**src/rtl/aes_sub_bytes_seq.sv**
```systemverilog
// aes_sub_bytes_seq
// Sequential forward SubBytes engine for the AES encrypt round. One 128-bit
// state is accepted, its bytes are replaced with the FIPS-197 forward S-box
// LOOKUP_BYTES at a time, and the result is returned.
//
// Handshakes: a transfer happens on a rising clk edge where valid and ready
// are both high. valid, once raised by the producer, stays high with stable
// data until that edge; ready may be asserted independently of valid.
//
// Ports:
//   clk        system clock, rising edge
//   rst_n      synchronous reset, active-low
//   in_valid   in_state is valid
//   in_ready   block can accept a state (only in IDLE)
//   in_state   input state, byte 0 = [127:120], byte 15 = [7:0]
//   out_valid  out_state holds a completed result
//   out_ready  downstream accepts out_state
//   out_state  substituted state, same byte ordering
//   busy       high while substituting or holding a result
//   check_err  (only with AES_SUB_BYTES_SELFCHECK_EN) inverse-S-box check
//              failed somewhere in the presented result
//
// Optional feature macro: AES_SUB_BYTES_SELFCHECK_EN
module aes_sub_bytes_seq #(
    parameter int LOOKUP_BYTES = 1
) (
    input  logic         clk,
    input  logic         rst_n,
    input  logic         in_valid,
    output logic         in_ready,
    input  logic [127:0] in_state,
    output logic         out_valid,
    input  logic         out_ready,
    output logic [127:0] out_state,
    output logic         busy
`ifdef AES_SUB_BYTES_SELFCHECK_EN
    ,
    output logic         check_err
`endif
);

    localparam int NG = 16 / LOOKUP_BYTES;
    localparam int CW = (NG > 1) ? $clog2(NG) : 1;
    localparam logic [CW-1:0] LAST_GRP = CW'(NG - 1);

    if (!(LOOKUP_BYTES == 1 || LOOKUP_BYTES == 2 || LOOKUP_BYTES == 4 ||
          LOOKUP_BYTES == 8 || LOOKUP_BYTES == 16)) begin : g_bad_param
        $error("aes_sub_bytes_seq: LOOKUP_BYTES must be 1, 2, 4, 8 or 16");
    end

    typedef enum logic [1:0] {
        S_IDLE = 2'd0,
        S_SUB  = 2'd1,
        S_DONE = 2'd2
    } state_e;

    state_e         state_q;
    logic [CW-1:0]  cnt_q;
    logic [127:0]   work_q;
    logic [127:0]   work_d;
    logic           in_ready_q;
    logic           out_valid_q;
    logic [127:0]   out_state_q;
    logic           busy_q;

    // GF(2^8) arithmetic with the AES polynomial x^8+x^4+x^3+x+1.
    function automatic logic [7:0] xtime(input logic [7:0] a);
        return {a[6:0], 1'b0} ^ (a[7] ? 8'h1b : 8'h00);
    endfunction

    function automatic logic [7:0] gmul(input logic [7:0] a, input logic [7:0] b);
        logic [7:0] p;
        logic [7:0] t;
        p = 8'h00;
        t = a;
        for (int i = 0; i < 8; i++) begin
            if (b[i]) p = p ^ t;
            t = xtime(t);
        end
        return p;
    endfunction

    // Multiplicative inverse as x^254 (maps 0 to 0, as the S-box requires).
    function automatic logic [7:0] gf_inv(input logic [7:0] x);
        logic [7:0] sq;
        logic [7:0] acc;
        sq  = x;
        acc = 8'h01;
        for (int i = 1; i < 8; i++) begin
            sq  = gmul(sq, sq);
            acc = gmul(acc, sq);
        end
        return acc;
    endfunction

    function automatic logic [7:0] sbox(input logic [7:0] x);
        logic [7:0] b;
        b = gf_inv(x);
        return b ^ {b[6:0], b[7]} ^ {b[5:0], b[7:6]} ^ {b[4:0], b[7:5]}
                 ^ {b[3:0], b[7:4]} ^ 8'h63;
    endfunction

`ifdef AES_SUB_BYTES_SELFCHECK_EN
    function automatic logic [7:0] inv_sbox(input logic [7:0] y);
        logic [7:0] b;
        b = {y[6:0], y[7]} ^ {y[4:0], y[7:5]} ^ {y[1:0], y[7:2]} ^ 8'h05;
        return gf_inv(b);
    endfunction

    // Fault hook: normally zero; XORed into the first lookup of each group.
    logic [7:0] fault_mask;
    assign fault_mask = 8'h00;

    logic grp_err;
    logic err_q;
`endif

    // Substitute the current group; only the selected bytes change.
    logic [7:0] orig_b;
    logic [7:0] sub_b;
    int         byte_idx;

    always_comb begin
        work_d   = work_q;
        orig_b   = 8'h00;
        sub_b    = 8'h00;
        byte_idx = 0;
`ifdef AES_SUB_BYTES_SELFCHECK_EN
        grp_err  = 1'b0;
`endif
        for (int j = 0; j < LOOKUP_BYTES; j++) begin
            byte_idx = int'(cnt_q) * LOOKUP_BYTES + j;
            orig_b   = work_q[127 - 8*byte_idx -: 8];
            sub_b    = sbox(orig_b);
`ifdef AES_SUB_BYTES_SELFCHECK_EN
            if (j == 0) sub_b = sub_b ^ fault_mask;
            if (inv_sbox(sub_b) != orig_b) grp_err = 1'b1;
`endif
            work_d[127 - 8*byte_idx -: 8] = sub_b;
        end
    end

    always_ff @(posedge clk) begin
        if (!rst_n) begin
            state_q     <= S_IDLE;
            cnt_q       <= '0;
            work_q      <= '0;
            in_ready_q  <= 1'b1;
            out_valid_q <= 1'b0;
            out_state_q <= '0;
            busy_q      <= 1'b0;
`ifdef AES_SUB_BYTES_SELFCHECK_EN
            err_q       <= 1'b0;
`endif
        end else begin
            case (state_q)
                S_IDLE: begin
                    if (in_valid) begin
                        work_q     <= in_state;
                        cnt_q      <= '0;
                        state_q    <= S_SUB;
                        in_ready_q <= 1'b0;
                        busy_q     <= 1'b1;
`ifdef AES_SUB_BYTES_SELFCHECK_EN
                        err_q      <= 1'b0;
`endif
                    end
                end
                S_SUB: begin
                    work_q <= work_d;
`ifdef AES_SUB_BYTES_SELFCHECK_EN
                    if (grp_err) err_q <= 1'b1;
`endif
                    // Counter stops at the last group instead of wrapping.
                    if (cnt_q == LAST_GRP) begin
                        state_q     <= S_DONE;
                        out_valid_q <= 1'b1;
                        out_state_q <= work_d;
                    end else begin
                        cnt_q <= cnt_q + 1'b1;
                    end
                end
                S_DONE: begin
                    if (out_ready) begin
                        state_q     <= S_IDLE;
                        out_valid_q <= 1'b0;
                        busy_q      <= 1'b0;
                        in_ready_q  <= 1'b1;
                    end
                end
                default: begin
                    state_q <= S_IDLE;
                end
            endcase
        end
    end

    assign in_ready  = in_ready_q;
    assign out_valid = out_valid_q;
    assign out_state = out_state_q;
    assign busy      = busy_q;
`ifdef AES_SUB_BYTES_SELFCHECK_EN
    assign check_err = out_valid_q & err_q;
`endif

endmodule

```
**config.mk**
```make
export PLATFORM = ihp-sg13g2
export DESIGN_NAME = aes_sub_bytes_seq
export DESIGN_NICKNAME = d
export VERILOG_FILES = /design/src/rtl/aes_sub_bytes_seq.sv
export SDC_FILE = /design/constraint.sdc
export NUM_CORES = 1
export LEC_CHECK = 0
export BUFFER_PORTS_ARGS = -buffer_cell sg13g2_buf_2
export CAP_MARGIN = 5
export CORE_ASPECT_RATIO = 2
export CORE_MARGIN = 25
export CORE_UTILIZATION = 30
export CTS_CLUSTER_DIAMETER = 40
export DETAILED_ROUTE_END_ITERATION = 12
export SLEW_MARGIN = 30
export SYNTH_ARGS = -nofsm -noshare
export SYNTH_HDL_FRONTEND = slang
export SYNTH_SLANG_ARGS = --single-unit
export TNS_END_PERCENT = 10
```
**constraint.sdc**
```tcl
create_clock -name clk -period 12.27 [get_ports clk]
set_input_delay 1.8405 -clock clk [delete_from_list [all_inputs] [get_ports clk]]
set_output_delay 1.8405 -clock clk [all_outputs]
set_load 0.01 [all_outputs]
```
==> run_results.csv, run 1 <==
group,metric,value,unit
yosys,synth_compound_gate_area_share,16.67,%
floorplan,die_h,636.5,um
grt,metal2_usage,26.87,%
yosys,netlist.area_leader.share,25.16,%
drt,route.vias.total,31230,
yosys,yosys.area_share.simple,21.17,%
critical_path,path_common_cell,"xnor2_1",
drt,postRouteWirelength,169900,um
clocking,cts_tree,"built",
cells_and_area,fraction_of_final_layout_cells_sized_beyond_drive_strength_1,9.763,%
cells_and_area,layout.cells.most_common,"xnor2_1",
yosys,synth-seq-cells,265,
floorplan,taps,0,
drt,drc,0,
floorplan,die_area,218500,sq um
placed_design,hpwl_after_detailed_placement,145600,um
sta,fmaxAchievable,0.08741,GHz
sta,drv_fanout,0,
grt,grt_max_degree,9,
critical_path,cp-end-kind,"register",
sta,hold_fails_final_rpt,0,
clocking,clock_net_sink_count,265,
grt,grt_antenna_before_repair,2,
yosys,post_synth_main_area_contributors,"dfrbpq_1 25%, xnor2_1 16%, nand2_1 7.1%",
sta,period_needed,11440,ps
grt,gr-usage-all-layers,9.803,%
critical_path,slowest_delay,340,ps
drt,drtAntennaViolNets,0,
drt,drtPass1Iterations,5,
placed_design,portBuffers,262,
critical_path,critical_path_fanouts_max,8,
drt,drt_first_iter_violations,3359,
drt,route.detailed.vias_per_inst,6.929,
placed_design,detailed_place.area,54680,sq um
clocking,clk_root_buffer_cell,"buf_16",
floorplan,fp-row-count,154,
critical_path,critPathRequiredTime,12380,ps
grt,grt_pass1_vias,27930,
sta,timing.final.crit_share,93.24,%
grt,grt.busiest_layer,"Metal2",
grt,metal4_usage,3.779,%
sta,slew_headroom,73.70,%
critical_path,critPathKind,"register to register",
yosys,yosysTopAreaCell,"dfrbpq_1",
clocking,insertion_delay,280,ps
sta,setup_viol,0,
worst_hold_path,worstHoldPathType,"register to register",
cells_and_area,post-route-cell-area,57680,sq um
grt,grt_pass1_wl,235900,um
cells_and_area,area_growth,11.76,%
yosys,mappedNetlistArea,51610,sq um
sta,fin_worst_skew,10.82,ps
yosys,synth_ff_type,"dfrbpq_1",
yosys,netlist_instances,3886,
yosys,synth_comb_area_leader,"simple AND/OR/NAND/NOR gates",
clocking,clkSlewWorstSetupHoldPaths,30,ps
status,outcome,"complete, no violations",
critical_path,critical_path.slowest_cell,"dfrbpq_1",
critical_path,crit_arrival,11550,ps
critical_path,crit_path_start_kind,"register",
floorplan,core,170400,sq um
clocking,clock_path_buffers,3,
drt,avgRoutedWirePerCell,37.69,um
yosys,fraction_of_synthesized_cell_area_in_xor_and_xnor_cells,20.51,%
placed_design,routabilityCongestion,0.5905,
cells_and_area,design.final.nets,4633,
clocking,cts.htree.levels,3,
grt,gr_metal3_demand_resource,10.56,%
grt,globalRouteOverflowTotal,0,
sta,timing.final.max_slew_violations,0,
yosys,post_synth_num_cell_types,40,
yosys,synth.yosys.seq_area_share,25.16,%
floorplan,die_x,343.3,um
yosys,synth_area_per_cell,13.28,sq um
sta,worst-slew-pin-transition,659.4,ps
yosys,synth.area.mux_share,5.752,%
yosys,yosysWarningCount,1,
cells_and_area,num_antenna_cells,0,
flow_run,maxCapViolCount,0,
cells_and_area,highest_count_cells_in_the_layout_ignoring_fill_and_taps,"581 x xnor2_1, 504 x nand2_1, 464 x buf_1, 319 x o21ai_1, 317 x buf_2",
floorplan,io_pins,263,
clocking,cts_inserted_buffers,43,
floorplan,initial_core_utilization,30.28,%
-- per-stage QoR --
stage          hold slack (ps)  setup TNS (ps)  setup slack, ps  util [%]  std cells
2_1_floorplan            282.8               0             3271         -       4150
3_3_place_gp             285.0           -3370           -161.5     32.08       4376
3_5_place_dp             289.1           -6728           -177.6     32.08       4376
4_1_cts                  296.6               0            5.684     33.43       4429
5_1_grt                  308.5          -173.0           -66.63     33.84       4507
6_report                 292.4               0            829.8     33.84       4507
-- registers in the layout, summed over array words and instances, names as in the netlist --
| signal | count |
|---|---|
| state_q | 2 |
| out_valid | 1 |
| out_state | 128 |
| busy | 1 |
| work_q | 128 |
| in_ready | 1 |
| cnt_q | 4 |
-- Yosys cell counts (36+ instances only) --
library cell    n
xnor2_1       581
nand2_1       505
o21ai_1       319
nor2_1        313
buf_1         305
a21oi_1       279
dfrbpq_1      265
a221oi_1      154
xor2_1        148
buf_2         114
inv_1         105
nand3_1       103
nor3_1        102
mux2_1         88
nand2b_1       62
and2_1         56
a22oi_1        51
buf_4          49
mux4_1         36
-- cell families after synthesis --
| family | after synthesis |
|---|---|
| other | 1 |
| AOI/OAI and AO/OA | 833 |
| muxes | 124 |
| and+or+nand+nor | 1325 |
| DFF | 265 |
| buffers and inverters | 609 |
| xor gates and xnor gates | 729 |
-- cell type report --
cell class / instances / area [sq um]
multi-input combinational: 3011 / 33090
tie: 265 / 1923
clock inverter: 1 / 5.443
timing repair buffer: 809 / 6826
sequential: 265 / 12980
fill: 11420 / 112800
clock buffer: 50 / 2268
inverter: 106 / 578.8
-- routing by layer --
layer / up-vias / share of wire [%] / wire length (um)
Metal1: 14170 / - / -
Metal2: 14660 / 49 / 83670
Metal3: 2356 / 31 / 53490
Metal4: 40 / 19 / 32560
Metal5: - / 0.081 / 137
-- repair_timing --
| action | 4_1_cts | 5_1_grt |
|---|---|---|
| setup endpoints to repair | 135 | 143 |
| gates cloned | 0 | 0 |
| hold buffers | 0 | 0 |
| endpoints found under the hold margin | 0 | 0 |
| pin swaps | 1 | 35 |
| gates resized for setup | 0 | 4 |
| setup buffers | 2 | 78 |
-- worst paths after layout --
kind / from / end / slack, ps / cells past startpoint
hold reg to reg: out_state[75]$_SDFFE_PN0P_ / out_state[75]$_SDFFE_PN0P_ / 290 / 2
setup reg to reg: cnt_q[0]$_SDFFE_PN0P_ / work_q[60]$_SDFFE_PN0P_ / 830 / 67
hold / removal: out_state[75]$_SDFFE_PN0P_ / out_state[75]$_SDFFE_PN0P_ / 290 / 2
setup / recovery: cnt_q[0]$_SDFFE_PN0P_ / work_q[60]$_SDFFE_PN0P_ / 830 / 67
-- worst max-delay path: cells and delay by family, from the launching register on --
family | cells | cell delay (ps)
compound gates | 9 | 1090
xor+xnor | 27 | 4600
buf+inv | 18 | 3150
flops | 1 | 340
mux | 4 | 720
simple gates | 9 | 1330
Power of run 1 is left out: the tool's default activity adds up to more than one toggle a clock period on the data nets, which glitch-free logic cannot reach.
==> run 2, diff against run 1 <==
--- a/config.mk
+++ b/config.mk
@@ -7,7 +7,6 @@
 export LEC_CHECK = 0
 export BUFFER_PORTS_ARGS = -buffer_cell sg13g2_buf_2
 export CAP_MARGIN = 5
-export CORE_ASPECT_RATIO = 2
 export CORE_MARGIN = 25
 export CORE_UTILIZATION = 30
 export CTS_CLUSTER_DIAMETER = 40
==> run_results.csv, run 2 (synthesized netlist as in run 1, its figures left out) <==
group,metric,value,unit
floorplan,die_x,464.8,um
drt,drt_first_iter_violations,2130,
sta,final.setup.tns,0,ps
floorplan,initial_core_utilization,30.24,%
sta,fin_worst_skew,9.518,ps
grt,globalRouteOverflowTotal,0,
cells_and_area,n_fill_cell,11410,
critical_path,path_buf_inv,10,
sta,timing.final.crit_share,93.78,%
status,outcome,"complete, no violations",
grt,grt_antenna_before_repair,0,
floorplan,die_h,464.8,um
critical_path,worst_r2r_endpoint,"work_q[70]$_SDFFE_PN0P_",
critical_path,worst_setup_path_start,"cnt_q[0]$_SDFFE_PN0P_",
cells_and_area,fraction_of_final_layout_cells_sized_beyond_drive_strength_1,9.017,%
critical_path,regToRegSetupSlack,760,ps
critical_path,timing.reg2reg.worst_path_depth,63,
clocking,ctsHoldBuffers,0,
clocking,cts_inserted_buffers,49,
clocking,clock_net_sink_count,265,
sta,fmaxAchievable,0.08690,GHz
placed_design,hpwl_after_detailed_placement,123300,um
worst_hold_path,whs_endpoint,"out_state[123]$_SDFFE_PN0P_",
drt,avgRoutedWirePerCell,33.33,um
cells_and_area,highest_count_cells_in_the_layout_ignoring_fill_and_taps,"581 x xnor2_1, 505 x nand2_1, 426 x buf_1, 319 x o21ai_1, 313 x nor2_1",
critical_path,critical_path.slowest_cell,"xnor2_1",
worst_hold_path,min_path_cells,2,
floorplan,io_pins,263,
critical_path,critPathRequiredTime,12400,ps
sta,setup_viol,0,
grt,grt_pass1_wl,214600,um
critical_path,critPathKind,"register to register",
grt,gr-usage-all-layers,8.529,%
grt,grt_max_degree,9,
floorplan,taps,0,
cells_and_area,num_antenna_cells,0,
critical_path,crit_arrival,11630,ps
sta,drv_fanout,0,
flow_run,maxCapViolCount,0,
critical_path,critical_path_fanouts_max,8,
clocking,clkSlewWorstSetupHoldPaths,30,ps
sta,slew_headroom,70.93,%
worst_hold_path,worstHoldPathType,"register to register",
critical_path,path_common_cell,"xnor2_1",
clocking,cts.htree.levels,3,
placed_design,routabilityCongestion,0.5631,
floorplan,die_area,216000,sq um
drt,drtAntennaViolNets,0,
worst_hold_path,worst_hold_startpoint,"out_state[123]$_SDFFE_PN0P_",
critical_path,slowest_delay,410,ps
clocking,clock_path_buffers,3,
drt,drtPass1Iterations,5,
sta,timing.final.max_slew_violations,0,
placed_design,portBuffers,262,
sta,period_needed,11510,ps
clocking,cts_tree,"built",
floorplan,fp-row-count,109,
drt,route.detailed.vias_per_inst,6.535,
drt,postRouteWirelength,147900,um
clocking,clk_root_buffer_cell,"buf_16",
critical_path,critPathTopFamily,"XOR/XNOR gates",
grt,grt_pass1_vias,28310,
critical_path,crit_path_start_kind,"register",
critical_path,cp-end-kind,"register",
cells_and_area,design.final.nets,4548,
drt,drc,0,
cells_and_area,area_growth,10.23,%
sta,rsz0062_at_grt,"false",
clocking,insertion_delay,270,ps
critical_path,rr_startpoint,"cnt_q[0]$_SDFFE_PN0P_",
sta,hold_fails_final_rpt,0,
drt,route.vias.total,28990,
floorplan,core,170700,sq um
sta,worst-slew-pin-transition,729.0,ps
cells_and_area,layout.cells.most_common,"xnor2_1",
==> run 2: changes by cell type in the layout (fill, tap and decap cells not counted), moves of 3 or more <==
cell / previous run / this run
buf_4: 11 / 5
inv_4: 0 / 3
buf_1: 464 / 426
inv_1: 106 / 111
buf_8: 16 / 4
buf_2: 317 / 284
inv_2: 1 / 10
==> run 2: repair_timing <==
action / 4_1_cts / 5_1_grt
setup endpoints to repair: 0 / 143
gates resized for setup: 0 / 1
setup buffers: 0 / 36
==> run 2: final cells by class <==
class | count | area [sq um] | area share, %
timing repair buffer | 718 | 5812 | 10.22
sequential | 265 | 12980 | 22.82
clock inverter | 18 | 130.6 | 0.2296
multi-input combinational | 3011 | 33080 | 58.15
tie | 265 | 1923 | 3.381
clock buffer | 53 | 2382 | 4.188
inverter | 106 | 578.8 | 1.017
==> run 2: worst max path at each step <==
| stage | to | slack, ps | cells after the start |
|---|---|---|---|
| 6_report | work_q[70]$_SDFFE_PN0P_ | 760 | 63 |
| 5_1_grt | work_q[28]$_SDFFE_PN0P_ | 9 | 58 |
| 4_1_cts | work_q[70]$_SDFFE_PN0P_ | 170 | 61 |
| 3_5_place_dp | work_q[117]$_SDFFE_PN0P_ | 270 | 61 |
| 3_3_place_gp | work_q[117]$_SDFFE_PN0P_ | 270 | 61 |
| 2_1_floorplan | work_q[30]$_SDFFE_PN0P_ | 3270 | 75 |
==> run 2: layer usage <==
metal / vias up / routed length (um) / global-route usage (%)
Metal1: 14020 / - / -
Metal4: 8 / 10060 / 0.7013
Metal3: 1176 / 66490 / 13.80
Metal2: 13780 / 71210 / 20.28
Metal5: - / 91 / 0
==> run 2: per-stage QoR <==
stage	instances	hold WS (ps)	cell area [sq um]	worst slack [ps]	util, %
6_report	4436	290.8	56890	762.9	33.33
5_1_grt	4436	311.1	56890	9.297	33.33
4_1_cts	4400	295.2	56580	170.6	33.15
3_5_place_dp	4329	288.5	54070	271.1	31.68
3_3_place_gp	4329	284.2	54070	274.0	31.68
2_1_floorplan	4150	282.8	53520	3271	-
==> run 2: tightest hold or removal path: stages (launching register included) <==
cell	delay (ps)
dfrbpq_1	170
nand2_1	30
a21oi_1	50
Power of run 2 is left out for the same reason.
==> run 3, diff against run 2 <==
--- a/config.mk
+++ b/config.mk
@@ -6,11 +6,13 @@
 export NUM_CORES = 1
 export LEC_CHECK = 0
 export BUFFER_PORTS_ARGS = -buffer_cell sg13g2_buf_2
-export CAP_MARGIN = 5
+export CELL_PAD_IN_SITES_DETAIL_PLACEMENT = 1
+export CELL_PAD_IN_SITES_GLOBAL_PLACEMENT = 2
 export CORE_MARGIN = 25
 export CORE_UTILIZATION = 30
 export CTS_CLUSTER_DIAMETER = 40
 export DETAILED_ROUTE_END_ITERATION = 12
+export PLACE_DENSITY_LB_ADDON = 0.1
 export SLEW_MARGIN = 30
 export SYNTH_ARGS = -nofsm -noshare
 export SYNTH_HDL_FRONTEND = slang
==> constraint.sdc (replaced) <==
create_clock -name clk -period 14.5 [get_ports clk]
set_input_delay 2.175 -clock clk [delete_from_list [all_inputs] [get_ports clk]]
set_output_delay 2.175 -clock clk [all_outputs]
set_load 0.01 [all_outputs]
==> run_results.csv, run 3 (synthesized netlist as in run 1, its figures left out) <==
group,metric,value,unit
critical_path,critPathKind,"register to register",
clocking,cts_post_setup_buffers_inserted,0,
floorplan,initial_core_utilization,30.24,%
sta,setup_viol,0,
drt,metal3_length,74250,um
critical_path,worst_r2r_endpoint,"work_q[117]$_SDFFE_PN0P_",
clocking,clock_net_sink_count,265,
sta,period_needed,12660,ps
clocking,cts_inserted_buffers,75,
cells_and_area,layout.cells.most_common,"xnor2_1",
critical_path,slowest_delay,400,ps
cells_and_area,fraction_of_final_layout_cells_sized_beyond_drive_strength_1,9.831,%
cells_and_area,design.final.nets,4514,
flow_run,maxCapViolCount,0,
floorplan,die_h,464.8,um
drt,route.vias.total,28200,
critical_path,timing.reg2reg.worst_path_depth,66,
grt,grt_antenna_before_repair,0,
clocking,clock_path_buffers,3,
critical_path,rr_startpoint,"cnt_q[2]$_SDFFE_PN0P_",
sta,drv_fanout,1,
placed_design,portBuffers,262,
drt,metal4RoutedLength,3442,um
grt,grt_pass1_vias,29800,
drt,top_signal_layer_used,"Metal5",
cells_and_area,area_growth,12.55,%
sta,rsz0062_at_grt,"false",
drt,postRouteWirelength,175200,um
clocking,insertion_delay,320,ps
critical_path,critPathRequiredTime,14680,ps
drt,drc,0,
critical_path,cp-end-kind,"register",
cells_and_area,num_antenna_cells,0,
critical_path,critical_path.slowest_cell,"xor2_1",
sta,timing.final.crit_share,87.29,%
worst_hold_path,worstHoldPathType,"register to register",
drt,metal2_length,97490,um
sta,final.setup.tns,0,ps
clocking,cts_resized,0,
critical_path,worst_setup_path_start,"cnt_q[2]$_SDFFE_PN0P_",
sta,timing.final.max_slew_violations,0,
critical_path,crit_arrival,12840,ps
critical_path,path_common_cell,"xnor2_1",
critical_path,crit_end,"work_q[117]$_SDFFE_PN0P_",
floorplan,core,170700,sq um
floorplan,die_area,216000,sq um
drt,route.detailed.vias_per_inst,6.372,
grt,globalRouteOverflowTotal,0,
placed_design,hpwl_after_detailed_placement,146100,um
floorplan,taps,0,
critical_path,regToRegSetupSlack,1840,ps
clocking,clk_root_buffer_cell,"buf_16",
drt,drtPass1Iterations,5,
floorplan,fp-row-count,109,
grt,grt_pass1_wl,248700,um
clocking,cts_tree,"built",
drt,avgRoutedWirePerCell,39.59,um
sta,worst-slew-pin-transition,744.0,ps
sta,fmaxAchievable,0.07900,GHz
placed_design,routabilityCongestion,0.5062,
clocking,ctsHoldBuffers,0,
grt,gr-usage-all-layers,10.27,%
critical_path,crit_path_start_kind,"register",
floorplan,die_x,464.8,um
sta,hold_fails_final_rpt,0,
status,outcome,"complete, but fails checks",
clocking,cts.htree.levels,4,
sta,slew_headroom,70.33,%
drt,drtAntennaViolNets,0,
clocking,clkSlewWorstSetupHoldPaths,20,ps
critical_path,critical_path_fanouts_max,8,
cells_and_area,highest_count_cells_in_the_layout_ignoring_fill_and_taps,"581 x xnor2_1, 505 x nand2_1, 376 x buf_1, 319 x o21ai_1, 313 x nor2_1",
sta,fin_worst_skew,9.442,ps
drt,drt_first_iter_violations,1653,
grt,grt_max_degree,17,
floorplan,io_pins,263,
status,failed_checks,"max-fanout violations",
## run 3: cell count changes in the layout (fill, tap and decap cells not counted), sizes merged
cell  change
inv       +8
buf      -19
## run 3: routing by layer
layer,global-route usage (%),up-vias
Metal4,0.06148,4
Metal3,15.74,411
Metal2,26.28,13790
Metal5,0,-
Metal1,-,13990
## run 3: worst min-delay path by stage
| stage | from | to | slack (ps) | depth (start not counted) |
|---|---|---|---|---|
| after floorplan | work_q[112]$_SDFFE_PN0P_ | out_state[112]$_SDFFE_PN0P_ | 280 | 2 |
| after global placement | out_state[9]$_SDFFE_PN0P_ | out_state[9]$_SDFFE_PN0P_ | 290 | 2 |
| after detailed placement | out_state[60]$_SDFFE_PN0P_ | out_state[60]$_SDFFE_PN0P_ | 290 | 2 |
| after CTS | out_state[94]$_SDFFE_PN0P_ | out_state[94]$_SDFFE_PN0P_ | 300 | 2 |
| after global routing | out_state[115]$_SDFFE_PN0P_ | out_state[115]$_SDFFE_PN0P_ | 310 | 2 |
| final | out_state[20]$_SDFFE_PN0P_ | out_state[20]$_SDFFE_PN0P_ | 290 | 2 |
## run 3: cell type report
type                       count  area [sq um]
fill                       12680        112600
multi-input combinational   3011         33080
sequential                   265         12980
timing repair buffer         658          5360
clock buffer                  94          3981
tie                          265          1923
inverter                     106         578.8
clock inverter                26         177.8
## run 3: per-stage QoR
step / hold WS, ps / utilization, % / instances / worst slack [ps] / instance area [sq um]
6_report: 292.4 / 34.03 / 4425 / 1842 / 58080
5_1_grt: 311.8 / 34.03 / 4425 / 606.4 / 58080
4_1_cts: 299.9 / 34.03 / 4425 / 1730 / 58080
3_5_place_dp: 289.9 / 31.59 / 4305 / 1814 / 53920
3_3_place_gp: 287.8 / 31.59 / 4305 / 1802 / 53920
2_1_floorplan: 282.8 / - / 4150 / 5501 / 53520
## run 3: critical path, delay by kind of cell, from the launching register on
family	cells	cell delay, ps
xor gates and xnor gates	35	6490
AOI/OAI and AO/OA	4	520
muxes	3	560
buffers and inverters	14	3420
and+or+nand+nor	10	1170
DFF	1	280
Power of run 3 is left out for the same reason.
